`src/rtl/updown_counter_nbit_pkg.sv`:
```
// rtl/updown_counter_nbit_pkg.sv - shared types, defaults and step decode for the up/down counter
package updown_counter_nbit_pkg;

   typedef enum logic {
      MODE_WRAP = 1'b0,
      MODE_SAT  = 1'b1
   } mode_e;

   typedef enum logic [1:0] {
      STEP_NONE = 2'd0,
      STEP_UP   = 2'd1,
      STEP_DN   = 2'd2
   } step_e;

   localparam int DEFAULT_WIDTH       = 4;
   localparam int DEFAULT_MOD         = 16;
   localparam int DEFAULT_SYNC_STAGES = 2;

   // Opposite triggers in the same cycle cancel to no step at all.
   function automatic step_e decode_step(input logic up, input logic dn);
      step_e s;
      s = STEP_NONE;
      if (up && !dn) begin
         s = STEP_UP;
      end else if (dn && !up) begin
         s = STEP_DN;
      end
      return s;
   endfunction

endpackage

```
`src/rtl/updown_counter_nbit_if.sv`:
```
// rtl/updown_counter_nbit_if.sv - control and status bundle between counter and its user
interface updown_counter_nbit_if
   import updown_counter_nbit_pkg::*;
#(
   parameter int WIDTH = DEFAULT_WIDTH
);
   logic             x_up;
   logic             x_dn;
   logic             mode_sat;
   logic             clr;
   logic             load;
   logic [WIDTH-1:0] load_val;
   logic [WIDTH-1:0] count;
   logic             wrap_pulse;
   logic             at_bound;

   modport master (
      output x_up, x_dn, mode_sat, clr, load, load_val,
      input  count, wrap_pulse, at_bound
   );

   modport slave (
      input  x_up, x_dn, mode_sat, clr, load, load_val,
      output count, wrap_pulse, at_bound
   );
endinterface

```
`src/rtl/edge_sync_detect.sv`:
```
// rtl/edge_sync_detect.sv - synchroniser plus registered one-cycle rising-edge pulse
module edge_sync_detect
   import updown_counter_nbit_pkg::*;
#(
   parameter int SYNC_STAGES = DEFAULT_SYNC_STAGES
) (
   input  logic clk,
   input  logic rst,
   input  logic x,
   output logic trig
);
   logic [SYNC_STAGES-1:0] sync_q;
   logic                   prev_q;
   logic                   trig_q;

   // History clears on reset, so a level already high at release counts once.
   always_ff @(posedge clk or negedge rst) begin
      if (!rst) begin
         sync_q <= '0;
         prev_q <= 1'b0;
         trig_q <= 1'b0;
      end else begin
         sync_q <= {sync_q[SYNC_STAGES-2:0], x};
         prev_q <= sync_q[SYNC_STAGES-1];
         trig_q <= sync_q[SYNC_STAGES-1] & ~prev_q;
      end
   end

   assign trig = trig_q;
endmodule

```
`src/rtl/updown_counter_nbit.sv`:
```
// rtl/updown_counter_nbit.sv - modulo up/down counter stepped by synchronised input edges
module updown_counter_nbit
   import updown_counter_nbit_pkg::*;
#(
   parameter int WIDTH       = DEFAULT_WIDTH,
   parameter int MOD         = DEFAULT_MOD,
   parameter int SYNC_STAGES = DEFAULT_SYNC_STAGES
) (
   input  logic                  clk,
   input  logic                  rst,
   updown_counter_nbit_if.slave  bus
);
   localparam logic [WIDTH:0]   MOD_X = (WIDTH+1)'(MOD);
   localparam logic [WIDTH-1:0] TOP_C = WIDTH'(MOD - 1);

   logic             up_trig;
   logic             dn_trig;
   logic [WIDTH-1:0] count_q;
   logic [WIDTH-1:0] count_d;
   logic             wrap_q;
   logic             wrap_d;
   logic [WIDTH:0]   cur_x;
   logic [WIDTH:0]   inc_x;
   logic [WIDTH:0]   load_x;
   mode_e            mode;
   step_e            step;

   edge_sync_detect #(.SYNC_STAGES(SYNC_STAGES)) u_up_sync (
      .clk  (clk),
      .rst  (rst),
      .x    (bus.x_up),
      .trig (up_trig)
   );

   edge_sync_detect #(.SYNC_STAGES(SYNC_STAGES)) u_dn_sync (
      .clk  (clk),
      .rst  (rst),
      .x    (bus.x_dn),
      .trig (dn_trig)
   );

   // One extra bit keeps the increment and the load comparison free of overflow when MOD == 2**WIDTH.
   always_comb begin
      cur_x   = {1'b0, count_q};
      inc_x   = cur_x + (WIDTH+1)'(1);
      load_x  = {1'b0, bus.load_val};
      mode    = mode_e'(bus.mode_sat);
      step    = decode_step(up_trig, dn_trig);
      count_d = count_q;
      wrap_d  = 1'b0;

      if (bus.clr) begin
         count_d = '0;
      end else if (bus.load) begin
         count_d = (load_x >= MOD_X) ? TOP_C : bus.load_val;
      end else begin
         case (step)
            STEP_UP: begin
               if (inc_x >= MOD_X) begin
                  if (mode == MODE_WRAP) begin
                     count_d = '0;
                     wrap_d  = 1'b1;
                  end
               end else begin
                  count_d = inc_x[WIDTH-1:0];
               end
            end
            STEP_DN: begin
               if (count_q == '0) begin
                  if (mode == MODE_WRAP) begin
                     count_d = TOP_C;
                     wrap_d  = 1'b1;
                  end
               end else begin
                  count_d = count_q - WIDTH'(1);
               end
            end
            default: begin
               count_d = count_q;
            end
         endcase
      end
   end

   always_ff @(posedge clk or negedge rst) begin
      if (!rst) begin
         count_q <= '0;
         wrap_q  <= 1'b0;
      end else begin
         count_q <= count_d;
         wrap_q  <= wrap_d;
      end
   end

   assign bus.count      = count_q;
   assign bus.wrap_pulse = wrap_q;
   assign bus.at_bound   = (count_q == '0) || (count_q == TOP_C);
endmodule
```
`src/flat_wrapper.sv`:
```
// flat-port wrapper written by rule: the top's interface ports become plain ports
module updown_counter_nbit_flat import updown_counter_nbit_pkg::*;
#(
   parameter int WIDTH       = DEFAULT_WIDTH,
   parameter int MOD         = DEFAULT_MOD,
   parameter int SYNC_STAGES = DEFAULT_SYNC_STAGES
)
  (clk, rst, bus_x_up, bus_x_dn, bus_mode_sat, bus_clr, bus_load, bus_load_val, bus_count, bus_wrap_pulse, bus_at_bound);
  updown_counter_nbit_if #(.WIDTH(WIDTH)) bus_i ();
  input  logic clk;
  input  logic rst;
  input wire logic [$bits(bus_i.x_up)-1:0] bus_x_up;
  input wire logic [$bits(bus_i.x_dn)-1:0] bus_x_dn;
  input wire logic [$bits(bus_i.mode_sat)-1:0] bus_mode_sat;
  input wire logic [$bits(bus_i.clr)-1:0] bus_clr;
  input wire logic [$bits(bus_i.load)-1:0] bus_load;
  input wire logic [$bits(bus_i.load_val)-1:0] bus_load_val;
  output wire logic [$bits(bus_i.count)-1:0] bus_count;
  output wire logic [$bits(bus_i.wrap_pulse)-1:0] bus_wrap_pulse;
  output wire logic [$bits(bus_i.at_bound)-1:0] bus_at_bound;
  assign bus_i.x_up = bus_x_up;
  assign bus_i.x_dn = bus_x_dn;
  assign bus_i.mode_sat = bus_mode_sat;
  assign bus_i.clr = bus_clr;
  assign bus_i.load = bus_load;
  assign bus_i.load_val = bus_load_val;
  assign bus_count = bus_i.count;
  assign bus_wrap_pulse = bus_i.wrap_pulse;
  assign bus_at_bound = bus_i.at_bound;
  updown_counter_nbit #(.WIDTH(WIDTH), .MOD(MOD), .SYNC_STAGES(SYNC_STAGES)) u_core (.clk(clk), .rst(rst), .bus(bus_i));
endmodule
```
`config.mk`:
```
export PLATFORM = ihp-sg13g2
export DESIGN_NAME = updown_counter_nbit_flat
export DESIGN_NICKNAME = d
export VERILOG_FILES = /design/src/rtl/updown_counter_nbit_pkg.sv /design/src/rtl/updown_counter_nbit_if.sv /design/src/rtl/edge_sync_detect.sv /design/src/rtl/updown_counter_nbit.sv /design/src/flat_wrapper.sv
export SDC_FILE = /design/constraint.sdc
export NUM_CORES = 1
export LEC_CHECK = 0
export ABC_AREA = 1
export CORE_AREA = 18 18 81 84
export DETAILED_ROUTE_END_ITERATION = 10
export DIE_AREA = 0 0 99 102
export DONT_BUFFER_PORTS = 1
export HOLD_SLACK_MARGIN = 0.08
export PLACE_DENSITY_LB_ADDON = 0.1
export SYNTH_ARGS = -nofsm -noshare
export SYNTH_HDL_FRONTEND = slang
export SYNTH_SLANG_ARGS = --single-unit
```
`constraint.sdc`:
```
create_clock -name clk -period 1 [get_ports clk]
set_input_delay 0.1 -clock clk [delete_from_list [all_inputs] [get_ports clk]]
set_output_delay 0.1 -clock clk [all_outputs]
set_load 0.05 [all_outputs]
```
# Word-level counts from Yosys, hierarchy flattened
# Cells that the tools add are included.
# totals
ff_bits	13
input_bits	11
output_inout_bits	6
elab_cells	43
# classes
add_sub_neg	2
n_lt_le_gt_ge	1
n_eq_ne	5
muxes	15
n_bitwise	4
reduce_logical	8
# ops
op	count
2-to-1 mux 4 bit	6
inequality test 5 bit, second input constant	2
case mux 4 bit (2 select lines)	1
adder 4 x 1 -> 5 bit, second input constant	1
greater-or-equal comparator 5 bit, second input constant	1
2-to-1 mux 1 bit	5
equality test 4 bit, second input constant	1
zero test 4 bit	1
2-to-1 mux 2 bit	2
nonzero test 4 bit	1
subtractor 4 x 1 -> 4 bit, second input constant	1
AND reduction 3 bit	1
bitwise AND 1 bit	2
equality test 2 x 1 -> 1 bit, second input constant	1
equality test 2 bit, second input constant	1
logical AND 1 bit	2
zero test 1 bit	2
inverter 1 bit	2
case mux 1 bit (2 select lines)	1
logical OR 1 bit	1

# Longest topological paths before layout
# Gate-level depths: netlist of run 1.
# depth
ltp_word	8
ltp_mapped	8
ltp_nobuf	8

# By module
# From an unflattened synthesis of run 1, not the netlist that was laid out.
# hier_totals
hier_cells	79
hier_area_um2	1222.9
# by_module_without_submodules
mod	n_inst	cells_per_inst	area_each_um2	seq_area_each_um2
updown_counter_nbit	1	67	794.7	244.9
edge_sync_detect	2	6	214.1	196.0

# Worst setup path before layout of run 1
# No wires, ideal clock.
# synth_timing
path_kind	register -> register
start	register u_core.count_q[0] (netlist: u_core.bus.count[0])
end	register u_core.count_q[3] (netlist: u_core.bus.count[3])
setup_ns	0.120
arrival_time_ns	0.925
required_ns	0.880
setup_slack_ns	-0.045
path_stages_with_launch	8
path_buffers	0
period_less_slack_ns	1.045
path_cell_list	dfrbpq_1 nand2_1 nor3_1 nor2_1 nor3_2 nor2b_1 nand2_1 nand2_1
# synth_between
elab_chain_len	6
elab_cells_between_ends	12
classes_between	2 x add/sub; 1 x order compare; 2 x eq/ne; 5 x mux; 2 x reduce/logical
# synth_rtl
element	line_no	rtl
start, declared	updown_counter_nbit.sv:18	logic [WIDTH-1:0] count_q;
start signal, assigned	updown_counter_nbit.sv:90	count_q <= count_d;
adder 4 x 1 -> 5 bit	updown_counter_nbit.sv:45	inc_x = cur_x + (WIDTH+1)'(1);
greater-or-equal comparator 5 bit	updown_counter_nbit.sv:59	if (inc_x >= MOD_X) begin
2-to-1 mux 4 bit	updown_counter_nbit.sv:59	
case mux 4 bit (2 select lines)	updown_counter_nbit.sv:57	case (step)
2-to-1 mux 4 bit	updown_counter_nbit.sv:54	end else if (bus.load) begin
2-to-1 mux 4 bit	updown_counter_nbit.sv:52	if (bus.clr) begin
# Parallel ways exist; a longest one is shown, timed or not.
# A chain may end at the register's enable or synchronous reset.

# Worst setup path after layout of run 1
# layout_timing
start	register u_core.count_q[0] (netlist: u_core.bus.count[0])
end	output bus_at_bound
# layout_between
elab_chain_len	2
elab_cells_between_ends	3
classes_between	1 x eq/ne; 2 x reduce/logical
# layout_rtl
element	line_no	rtl
equality test 4 bit or zero test 4 bit (tied branches)	updown_counter_nbit.sv:97	assign bus.at_bound = (count_q == '0) || (count_q == TOP_C);
logical OR 1 bit *	updown_counter_nbit.sv:97	
end, declared	flat_wrapper.sv:20	output wire logic [$bits(bus_i.at_bound)-1:0] bus_at_bound;
# Every way passes the cells marked *; elsewhere a longest branch is shown, timed or not.

==> run summary, run 1 <==
================================================================================
Run status                                                          finished, final reports clean
Share of the yosys chip area belonging to registers                        0.514
Wire length of the first global-routing pass                             3620 um
Vias after detailed routing                                                  609
Number of max-fanout violations in the final report                            0
Required time reported for the critical path endpoint                    0.90 ns
Number of antenna violations at the first check in global routing              0
Grt peak-use layer                                                        Metal2
Final ANT Viol Nets                                                            0
Critical path startpoint category                                       register
Synthesized area divided by synthesized cell count                      14.4 um2
Critical Path Sink Type                                               output pin
Max transition margin                                                      0.912
Least-Margin Pin Slew                                                   0.220 ns
Mux cell area share after synthesis                                            0
Total of buffers placed on input and output ports                              0
Final hold violation count                                                     0
Standard-cell rows                                                            17
Top cells by count, synth                                           sg13g2_nand2_1, sg13g2_dfrbpq_1, sg13g2_nand3_1
All-layer global routing usage                                            0.0337
Top cells by area in the synthesized netlist                        sg13g2_dfrbpq_1, sg13g2_nand2_1, sg13g2_nand3_1
Metal3 Wirelength                                                         884 um
Layout overhead on the synthesized area                                    26.2%
Fraction of the mapped netlist area in compound gates                     0.0366
Sinks on the clock net                                                        13
Height of the die                                                         102 um
Antenna diode count                                                            0
Number of remaining DRC errors                                                 0
Wire length on Metal4                                                      75 um
Global Route Metal3 Usage                                                 0.0502
Worst reg2reg setup slack                                                0.04 ns
Net count after synthesis                                                     97
Number of warning messages in the yosys log                                    1
Footprint of the multi-input gates                                       561 um2
Total of endpoints with negative setup slack in the final report               0
Number of levels in the clock H-tree                                           1
Final global-route overflow total                                              0
Combinational family with the most area after synthesis             simple AND/OR/NAND/NOR gates
Data arrival at the endpoint of the critical path                        0.86 ns
Static leakage                                                            157 nW
Starting utilization of the core area                                      0.309
Post-DP HPWL                                                             1600 um
Layout fillers                                                               269
Time the worst path needs with I/O delays and setup                     0.961 ns
Share of the synthesized netlist area taken by xor and xnor gates         0.0351
Cell at the root of the clock tree                                  sg13g2_buf_2
Reg clk slew, reported paths                                             0.08 ns
Highest ir drop seen on vdd                                            0.00495 V
Syn Inst Count                                                                86
Tightest hold margin                                                   0.0844 ns
First drt pass iteration count                                                 4
Largest area contributor in the netlist                             sg13g2_dfrbpq_1
Gp weighted congestion                                                     0.459
Post-Route Skew                                                       0.00357 ns
Number of max-slew violations in the final report                              0
Max-capacitance violation count                                                0
Maximum buffer depth of the clock tree                                         2
Layout cell share with drive strength beyond 1                             0.171
Seq. cell area                                                           648 um2
Critical-path maximum fanout                                                   3
Clock insertion delay at the later pin of the skew report                0.17 ns
Wirelength, routed                                                       2380 um
Post-DR wirelength/cell                                                  20.4 um
Clock buffer count from CTS                                                    3
Number of register bits inferred by synthesis                                 13
Fraction of the mapped netlist area in simple logic gates                  0.369
CTS tree                                                                   built
Iteration-0 DRC Markers                                                       51
Total power draw                                                         1.14 mW
Routed vias/inst                                                            5.21
Nets                                                                         129
Predominant post-synthesis flop cell                                sg13g2_dfrbpq_1
Sum of routed wire segments on Metal2                                    1420 um
Type of the worst setup path                                          reg -> out
Placeable Area                                                          4010 um2
Distinct cell type count after synthesis                                      17
Die Area                                                               10100 um2
Pin count of the biggest net entering global routing                          14
Total power divided by cell area                                      728 nW/um2
Combined area of all synthesized cells                                  1240 um2
Class of the tightest hold or removal check                            in -> reg
Number of well taps                                                            0
Peak clock frequency supported by timing                                1.04 GHz
Via count of the first global-routing pass                                   607
Fraction of post-synthesis cell area in the top cell type by area          0.514
Global Route Metal4 Usage                                                      0
Most common cell in the netlist                                     sg13g2_nand2_1
Die W                                                                      99 um
Ports                                                                         17
Final critical-path share of the clock period                              0.961
Metal2 global-route usage                                                 0.0884
================================================================================
-- repair_timing --
action,4_1_cts,5_1_grt
endpoints found under the hold margin,18,0
pin swaps,0,4
setup endpoints to repair,1,5
resized for setup,0,9
hold buffers,6,0
setup buffers,3,10
-- placed cells by master (no fill, tap or decap), drive strengths merged --
| cell type | Yosys | routed |
|---|---|---|
| dfrbpq | 13 | 13 |
| nand2b | 2 | 2 |
| dlygate4sd3 | 0 | 5 |
| nor3 | 2 | 2 |
| nand2 | 29 | 29 |
| a21oi | 3 | 3 |
| o21ai | 2 | 2 |
| nor2b | 4 | 4 |
| xor2 | 1 | 1 |
| nor2 | 6 | 6 |
| nand3b | 1 | 1 |
| inv | 10 | 11 |
| nand3 | 11 | 11 |
| buf | 0 | 24 |
| dlygate4sd2 | 0 | 1 |
| xnor2 | 2 | 2 |
-- path summary, 6_finish.rpt --
kind                                                      startpoint                              endpoint  depth (start not counted)
worst min-delay path                                        bus_load       u_core.bus.count[2]$_DFFE_PN0P_                          3
min in group asynchronous                                        rst       u_core.bus.count[0]$_DFFE_PN0P_                          2
max in group asynchronous                                        rst  u_core.u_dn_sync.sync_q[1]$_DFF_PN0_                          3
worst max-delay path                 u_core.bus.count[0]$_DFFE_PN0P_                          bus_at_bound                          6
worst max register to register       u_core.bus.count[2]$_DFFE_PN0P_       u_core.bus.count[0]$_DFFE_PN0P_                          6
worst min register to register  u_core.u_dn_sync.sync_q[0]$_DFF_PN0_  u_core.u_dn_sync.sync_q[1]$_DFF_PN0_                          0
-- logic make-up after synthesis --
family                 after synthesis
buffers and inverters               10
AO/OA/AOI/OAI                        5
flip-flops                          13
AND/OR/NAND/NOR                     55
XOR/XNOR                             3
-- report_power, final --
| part | switching (mW) | total, mW | internal (mW) |
|---|---|---|---|
| combinational | 0.125 | 0.214 | 0.0888 |
| sequential | 0.0200 | 0.750 | 0.730 |
| clock | 0.111 | 0.175 | 0.0636 |
| total | 0.256 | 1.14 | 0.882 |
-- stage by stage --
step | cell area [um2] | setup WS, ns | TNS [ns] | utilization | instances
2_1_floorplan | 1240 | 0.0275 | 0 | - | 86
3_3_place_gp | 1300 | 0.0302 | 0 | 0.325 | 92
3_5_place_dp | 1300 | 0.0437 | 0 | 0.325 | 92
4_1_cts | 1460 | 0.00835 | 0 | 0.363 | 105
5_1_grt | 1560 | -0.0417 | -0.132 | 0.390 | 117
6_report | 1560 | 0.0390 | 0 | 0.390 | 117
-- per-layer routing --
| layer | part of all wire | vias to the layer above |
|---|---|---|
| Metal3 | 0.37 | 12 |
| Metal1 | - | 343 |
| Metal5 | 0 | - |
| Metal4 | 0.031 | 0 |
| Metal2 | 0.60 | 254 |
-- critical path, cell delays in order, from the launching register on --
cell and delay, ns:
sg13g2_dfrbpq_2 0.23, sg13g2_nand2_2 0.07, sg13g2_inv_1 0.06, sg13g2_nand3_1 0.09, sg13g2_buf_1 0.10, sg13g2_nand2_2 0.04
sg13g2_buf_8 0.09
-- state kept, by name, indices dropped and copies added (netlist names) --
| register | cells |
|---|---|
| u_core.bus.count | 4 |
| u_core.u_dn_sync.sync_q | 2 |
| u_core.u_up_sync.sync_q | 2 |
| u_core.bus.wrap_pulse | 1 |
| u_core.u_dn_sync.prev_q | 1 |
| u_core.u_dn_sync.trig | 1 |
| u_core.u_up_sync.prev_q | 1 |
| u_core.u_up_sync.trig | 1 |
-- final cells by class --
| type | count | share of cell area |
|---|---|---|
| Multi-Input combinational cell | 63 | 0.358 |
| Clock inverter | 1 | 0.00348 |
| Inverter | 10 | 0.0360 |
| Sequential cell | 13 | 0.414 |
| Clock buffer | 3 | 0.0174 |
| Timing Repair Buffer | 27 | 0.171 |
(Power assumes the default switching activity.)
==> inputs of run 2 (changes only) <==
--- a/config.mk
+++ b/config.mk
@@ -7,6 +7,7 @@
 export LEC_CHECK = 0
 export ABC_AREA = 1
 export CORE_AREA = 18 18 81 84
+export CTS_BUF_LIST = sg13g2_buf_4 sg13g2_buf_8
 export DETAILED_ROUTE_END_ITERATION = 10
 export DIE_AREA = 0 0 99 102
 export DONT_BUFFER_PORTS = 1
==> constraint.sdc (replaced) <==
create_clock -name clk -period 0.8 [get_ports clk]
set_input_delay 0.08 -clock clk [delete_from_list [all_inputs] [get_ports clk]]
set_output_delay 0.08 -clock clk [all_outputs]
set_load 0.05 [all_outputs]
==> run summary, run 2 (synthesized netlist as in run 1, its figures left out) <==
================================================================================
Class of the tightest hold or removal check                            in -> reg
Total power divided by cell area                                      908 nW/um2   +25%
Post-Place Cells                                                             111   +21%
Peak clock frequency supported by timing                                1.09 GHz
Critical path's top delay family                                    simple AND/OR/NAND/NOR gates
Reg clk slew, reported paths                                             0.05 ns   -0.03 ns
Final hold violation count                                                     0   unchanged
RSZ-0062 raised after global routing                                        true
Seq. cell area                                                           646 um2   -0.28%
Least-Margin Pin Slew                                                   0.219 ns   -0.000881 ns
Die Area                                                               10100 um2   unchanged
Starting utilization of the core area                                      0.309   unchanged
Total power draw                                                         1.51 mW   +32%
Layout cell share with drive strength beyond 1                             0.188   +0.0166
Clock network power share                                                  0.187   +0.034
Most frequent cells in the layout                                   sg13g2_buf_1, sg13g2_nand2_1, sg13g2_nand3_1, sg13g2_inv_1, sg13g2_dfrbpq_1
Post-Route Skew                                                       0.00332 ns   -0.000255 ns
Worst Slack Setup Final                                                -0.120 ns   -0.159 ns
Required time reported for the critical path endpoint                    0.86 ns   -0.04 ns
Footprint of the multi-input gates                                       562 um2   +0.32%
Max transition margin                                                      0.913   about the same
Final ANT Viol Nets                                                            0   unchanged
Number of max-slew violations in the final report                              0   unchanged
Post-DP HPWL                                                             1860 um   +16%
Part of the power in combinational logic                                   0.192   +0.004
Final global-route overflow total                                              0   unchanged
Number of antenna violations at the first check in global routing              0   unchanged
Net switching power                                                     0.322 mW   +26%
Post-place setup slack                                                 -0.122 ns   -0.166 ns
Data arrival at the endpoint of the critical path                        0.99 ns   +0.13 ns
Layout fillers                                                               267   -0.74%
Pin count of the biggest net entering global routing                          14   unchanged
Highest ir drop seen on vdd                                            0.00650 V   +31%
Standard-cell rows                                                            17   unchanged
Delay of the slowest cell on the worst path                              0.20 ns   -0.03 ns
Clock buffer count from CTS                                                    3   unchanged
Crit-path cells                                                     buf_2, nor2_2, nand2_2, nand2_2, inv_2, nor3_2, nor2b_1, nand2_1, nand2_1
Via count of the first global-routing pass                                   685   +13%
Wirelength, routed                                                       2420 um   +1.5%
Antenna diode count                                                            0   unchanged
All-layer global routing usage                                            0.0372   +0.00355
Wire length of the first global-routing pass                             4080 um   +13%
Ports                                                                         17   unchanged
Type of the worst setup path                                          reg -> reg
Cell at the root of the clock tree                                  sg13g2_buf_4
Number of buffers and inverters on the critical path                           2   -1
Vias after detailed routing                                                  663   +8.9%
Total of buffers placed on input and output ports                              0   unchanged
Post-layout instance count excluding filler cells                            128   +9.4%
Routed vias/inst                                                            5.18   -0.49%
Gp weighted congestion                                                     0.464   +1.0%
Post-DR wirelength/cell                                                  18.9 um   -7.3%
Sequential share of power                                                  0.621   -0.038
Master of the slowest instance on the critical path                 sg13g2_dfrbpq_2
Iteration-0 DRC Markers                                                       23   -55%
Number of remaining DRC errors                                                 0   unchanged
Static leakage                                                            153 nW   -2.6%
Critical Path Sink Type                                                 register
Nets                                                                         140   +8.5%
Critical-path maximum fanout                                                   6   +3
Sinks on the clock net                                                        13   unchanged
Final critical-path share of the clock period                               1.15
Sw Ratio                                                                   0.214   -0.0114
Number of well taps                                                            0   unchanged
First drt pass iteration count                                                 3   -1
Run status                                                          finished with violations
Total of endpoints with negative setup slack in the final report               6   +6
Commonest non-fill, non-tap cell in the layout                      sg13g2_buf_1
Max-capacitance violation count                                                0   unchanged
Clock insertion delay at the later pin of the skew report                0.17 ns   about the same
Time the worst path needs with I/O delays and setup                     0.920 ns
Number of levels in the clock H-tree                                           1   unchanged
Layout overhead on the synthesized area                                    34.1%
Number of flip-flops under the largest register name                           4   unchanged
Violations in the final reports                                     setup timing
Maximum buffer depth of the clock tree                                         2   unchanged
Placeable Area                                                          4010 um2   unchanged
Die W                                                                      99 um   unchanged
Critical path startpoint category                                       register
Number of max-fanout violations in the final report                            0   unchanged
Power Internal                                                           1.19 mW   +34%
Height of the die                                                         102 um   unchanged
CTS tree                                                                   built
================================================================================
[run 2: cell count changes in the layout (fill, tap and decap cells not counted), sizes merged]
| cell | delta |
|---|---|
| dlygate4sd2 | -1 |
| buf | +12 |
[run 2: layout make-up]
| cell class | instances | share of cell area |
|---|---|---|
| clock buffers | 3 | 0.0262 |
| clock inverters | 1 | 0.00328 |
| inverters | 10 | 0.0349 |
| multi-input cells | 63 | 0.338 |
| flip-flops and latches | 13 | 0.389 |
| repair buffers | 38 | 0.209 |
[run 2: repair_timing]
| item | CTS | global route |
|---|---|---|
| resized for setup | 6 | 3 |
| hold endpoints to repair | 18 | 0 |
| setup buffers | 7 | 0 |
| hold buffers | 5 | 0 |
| cloned | 0 | 0 |
| pin swaps | 5 | 1 |
| endpoints found under the setup margin | 8 | 7 |
[run 2: final timing paths]
| check | start | to | slack (ns) | cells after the start |
|---|---|---|---|---|
| worst min register to register | u_core.u_dn_sync.sync_q[0]$_DFF_PN0_ | u_core.u_dn_sync.sync_q[1]$_DFF_PN0_ | 0.20 | 0 |
| worst min-delay path | bus_load_val[1] | u_core.bus.count[1]$_DFFE_PN0P_ | 0.08 | 4 |
| worst max-delay path | u_core.bus.count[0]$_DFFE_PN0P_ | u_core.bus.count[3]$_DFFE_PN0P_ | -0.12 | 9 |
| min in group asynchronous | rst | u_core.bus.count[0]$_DFFE_PN0P_ | 0.56 | 2 |
| worst max register to register | u_core.bus.count[0]$_DFFE_PN0P_ | u_core.bus.count[3]$_DFFE_PN0P_ | -0.12 | 9 |
| max in group asynchronous | rst | u_core.u_dn_sync.trig$_DFF_PN0_ | 0.15 | 2 |
[run 2: worst reg2reg max path, stage by stage (launching register included)]
cell and delay, ns:
sg13g2_dfrbpq_2 0.20, sg13g2_buf_2 0.08, sg13g2_nor2_2 0.07, sg13g2_nand2_2 0.06, sg13g2_nand2_2 0.05, sg13g2_inv_2 0.03
sg13g2_nor3_2 0.17, sg13g2_nor2b_1 0.07, sg13g2_nand2_1 0.04, sg13g2_nand2_1 0.05
[run 2: stage by stage]
step	cell area (um2)	util	setup TNS [ns]	hold slack (ns)
floorplan	1250	-	-0.337	0.112
global placement	1450	0.362	-0.502	0.112
global route	1660	0.414	-1.05	0.0936
finish	1660	0.414	-0.560	0.0836
CTS	1640	0.409	-0.534	0.0808
detailed placement	1450	0.362	-0.355	0.112
[run 2: power by group through the flow]
stage	clock, mW	sequential [mW]	combinational [mW]
final	0.282	0.937	0.290
after global routing	0.312	0.939	0.320
after CTS	0.290	0.937	0.286
after detailed placement	0	0.948	0.249
after global placement	0	0.948	0.249
after floorplan	0	0.988	0.114
[run 2: routing by layer]
| layer | track usage | vias up | wire length (um) |
|---|---|---|---|
| Metal3 | 0.0561 | 10 | 996 |
| Metal1 | - | 366 | - |
| Metal4 | 0 | 0 | 37 |
| Metal2 | 0.0969 | 287 | 1390 |
| Metal5 | 0 | - | 0 |
==> inputs of run 3 (changes only) <==
==> constraint.sdc (replaced) <==
create_clock -name clk -period 1.2 [get_ports clk]
set_input_delay 0.12 -clock clk [delete_from_list [all_inputs] [get_ports clk]]
set_output_delay 0.12 -clock clk [all_outputs]
set_load 0.05 [all_outputs]
==> run summary, run 3 (synthesized netlist as in run 1, its figures left out) <==
================================================================================
Run status                                                          finished, final reports clean
Via count of the first global-routing pass                                   572   -16%
Iteration-0 DRC Markers                                                       23   unchanged
Critical path startpoint category                                       register
Standard-cell rows                                                            17   unchanged
Die Area                                                               10100 um2   unchanged
Type of the worst setup path                                          reg -> out
Clock buffer count from CTS                                                    3   unchanged
Layout overhead on the synthesized area                                    13.3%
Ports                                                                         17   unchanged
Layout cell share with drive strength beyond 1                            0.0900   -0.0975
Worst Slack Setup Final                                                 0.176 ns   +0.297 ns
Commonest non-fill, non-tap cell in the layout                      sg13g2_nand2_1
Crit-path cells                                                     nand2_1, inv_1, nand3_1, nand2_1, buf_8
Static leakage                                                            168 nW   +9.8%
Clock insertion delay at the later pin of the skew report                0.17 ns   about the same
Wire length of the first global-routing pass                             3310 um   -19%
Number of well taps                                                            0   unchanged
Number of max-fanout violations in the final report                            0   unchanged
Gp weighted congestion                                                     0.463   -0.15%
Wirelength, routed                                                       2030 um   -16%
Post-place setup slack                                                  0.204 ns   +0.326 ns
Routed vias/inst                                                            5.50   +6.2%
Critical-path maximum fanout                                                   6   unchanged
RSZ-0062 raised after global routing                                       false
Data arrival at the endpoint of the critical path                        0.90 ns   -0.09 ns
Post-Route Skew                                                      0.000287 ns   -0.00303 ns
Class of the tightest hold or removal check                            in -> reg
Nets                                                                         112   -20%
Total of endpoints with negative setup slack in the final report               0   -6
Delay of the slowest cell on the worst path                              0.25 ns   +0.05 ns
Number of remaining DRC errors                                                 0   unchanged
Post-DR wirelength/cell                                                  20.3 um   +7.6%
Least-Margin Pin Slew                                                   0.252 ns   +0.0331 ns
Cell at the root of the clock tree                                  sg13g2_buf_4
Height of the die                                                         102 um   unchanged
Max-capacitance violation count                                                0   unchanged
Most common cell on crit path                                       sg13g2_nand2_1
Placeable Area                                                          4010 um2   unchanged
Sinks on the clock net                                                        13   unchanged
All-layer global routing usage                                            0.0302   -0.00699
Starting utilization of the core area                                      0.309   unchanged
Peak clock frequency supported by timing                               0.977 GHz
Post-CTS setup repair buffer count                                             0   -7
Number of cells upsized or downsized after cts                                 0   -6
Pin count of the biggest net entering global routing                          14   unchanged
Final ANT Viol Nets                                                            0   unchanged
Vias after detailed routing                                                  550   -17%
Final critical-path share of the clock period                              0.853
Number of antenna violations at the first check in global routing              0   unchanged
First drt pass iteration count                                                 2   -1
CTS tree                                                                   built
Critical Path Sink Type                                               output pin
Total power divided by cell area                                      682 nW/um2   -25%
Worst reg2reg setup slack                                                0.19 ns   +0.31 ns
Sum of negative setup slack                                                 0 ns   +0.560 ns
Reg clk slew, reported paths                                             0.05 ns   about the same
Most frequent cells in the layout                                   sg13g2_nand2_1, sg13g2_dfrbpq_1, sg13g2_nand3_1, sg13g2_inv_1, sg13g2_buf_1
Time the worst path needs with I/O delays and setup                      1.02 ns
Hold bufs inserted after CTS                                                   3   -2
Critical path's top delay family                                    simple AND/OR/NAND/NOR gates
Maximum buffer depth of the clock tree                                         2   unchanged
Number of flip-flops under the largest register name                           4   unchanged
Number of buffers and inverters on the critical path                           2   unchanged
Highest ir drop seen on vdd                                            0.00688 V   +5.7%
Number of max-slew violations in the final report                              0   unchanged
Master of the slowest instance on the critical path                 sg13g2_dfrbpq_1
Die W                                                                      99 um   unchanged
Required time reported for the critical path endpoint                    1.08 ns   +0.22 ns
Final hold violation count                                                     0   unchanged
Number of levels in the clock H-tree                                           1   unchanged
Total of buffers placed on input and output ports                              0   unchanged
Antenna diode count                                                            0   unchanged
Final global-route overflow total                                              0   unchanged
Max transition margin                                                      0.900   -0.0132
Post-DP HPWL                                                             1650 um   -12%
================================================================================
run 3: cell types whose count changed in the layout (fill, tap and decap cells not counted), moves of 2 or more:
cell,before,now
sg13g2_buf_1,27,6
sg13g2_buf_2,5,0
sg13g2_dfrbpq_1,8,13
sg13g2_dfrbpq_2,5,0
sg13g2_dlygate4sd3_1,5,3
sg13g2_nand2_1,25,27
sg13g2_nand2_2,4,2
run 3: power by group:
group	internal, mW	switching, mW
Combinational	0.0553	0.0902
Sequential	0.608	0.0179
Clock	0.0947	0.0911
run 3: metrics by stage:
step           hold WS, ns  cells  cell area (um2)  power, mW   util
6_report            0.0852    100             1400      0.957  0.350
5_1_grt              0.108    100             1400      0.995  0.350
4_1_cts             0.0862     98             1390      0.962  0.347
3_5_place_dp         0.152     91             1290      0.769  0.322
3_3_place_gp         0.152     91             1290      0.771  0.322
2_1_floorplan        0.152     86             1240      0.729      -
run 3: worst paths after layout:
check	start	end	cells after the start
max in group asynchronous	rst	u_core.u_up_sync.sync_q[0]$_DFF_PN0_	2
min reg2reg	u_core.u_up_sync.sync_q[0]$_DFF_PN0_	u_core.u_up_sync.sync_q[1]$_DFF_PN0_	0
min	bus_clr	u_core.bus.count[2]$_DFFE_PN0P_	3
min in group asynchronous	rst	u_core.u_dn_sync.sync_q[0]$_DFF_PN0_	2
max reg2reg	u_core.bus.count[1]$_DFFE_PN0P_	u_core.bus.count[3]$_DFFE_PN0P_	7
max	u_core.bus.count[1]$_DFFE_PN0P_	bus_at_bound	5
run 3: worst reg2reg max path, stage delays in order (launching register included):
cell             delay, ns
sg13g2_dfrbpq_1       0.25
sg13g2_nand2_1        0.11
sg13g2_nor3_1         0.12
sg13g2_nor2_1         0.07
sg13g2_nor3_2         0.19
sg13g2_nor2b_1        0.07
sg13g2_nand2_1        0.05
sg13g2_nand2_1        0.05
run 3: cell type report:
class / instances / area (um2)
Multi-Input combinational cell: 63 / 546
Fill cell: 267 / 2610
Sequential cell: 13 / 637
Clock buffer: 3 / 43.5
Clock inverter: 1 / 5.44
Inverter: 10 / 56.2
Timing Repair Buffer: 10 / 116
run 3: metal layers:
metal | wire (um) | GRT usage | up-vias | part of all wire
Metal1 | - | - | 308 | -
Metal2 | 1100 | 0.0715 | 240 | 0.54
Metal3 | 933 | 0.0513 | 2 | 0.46
Metal4 | 2 | 0 | 0 | 0.00098
Metal5 | 0 | 0 | - | 0
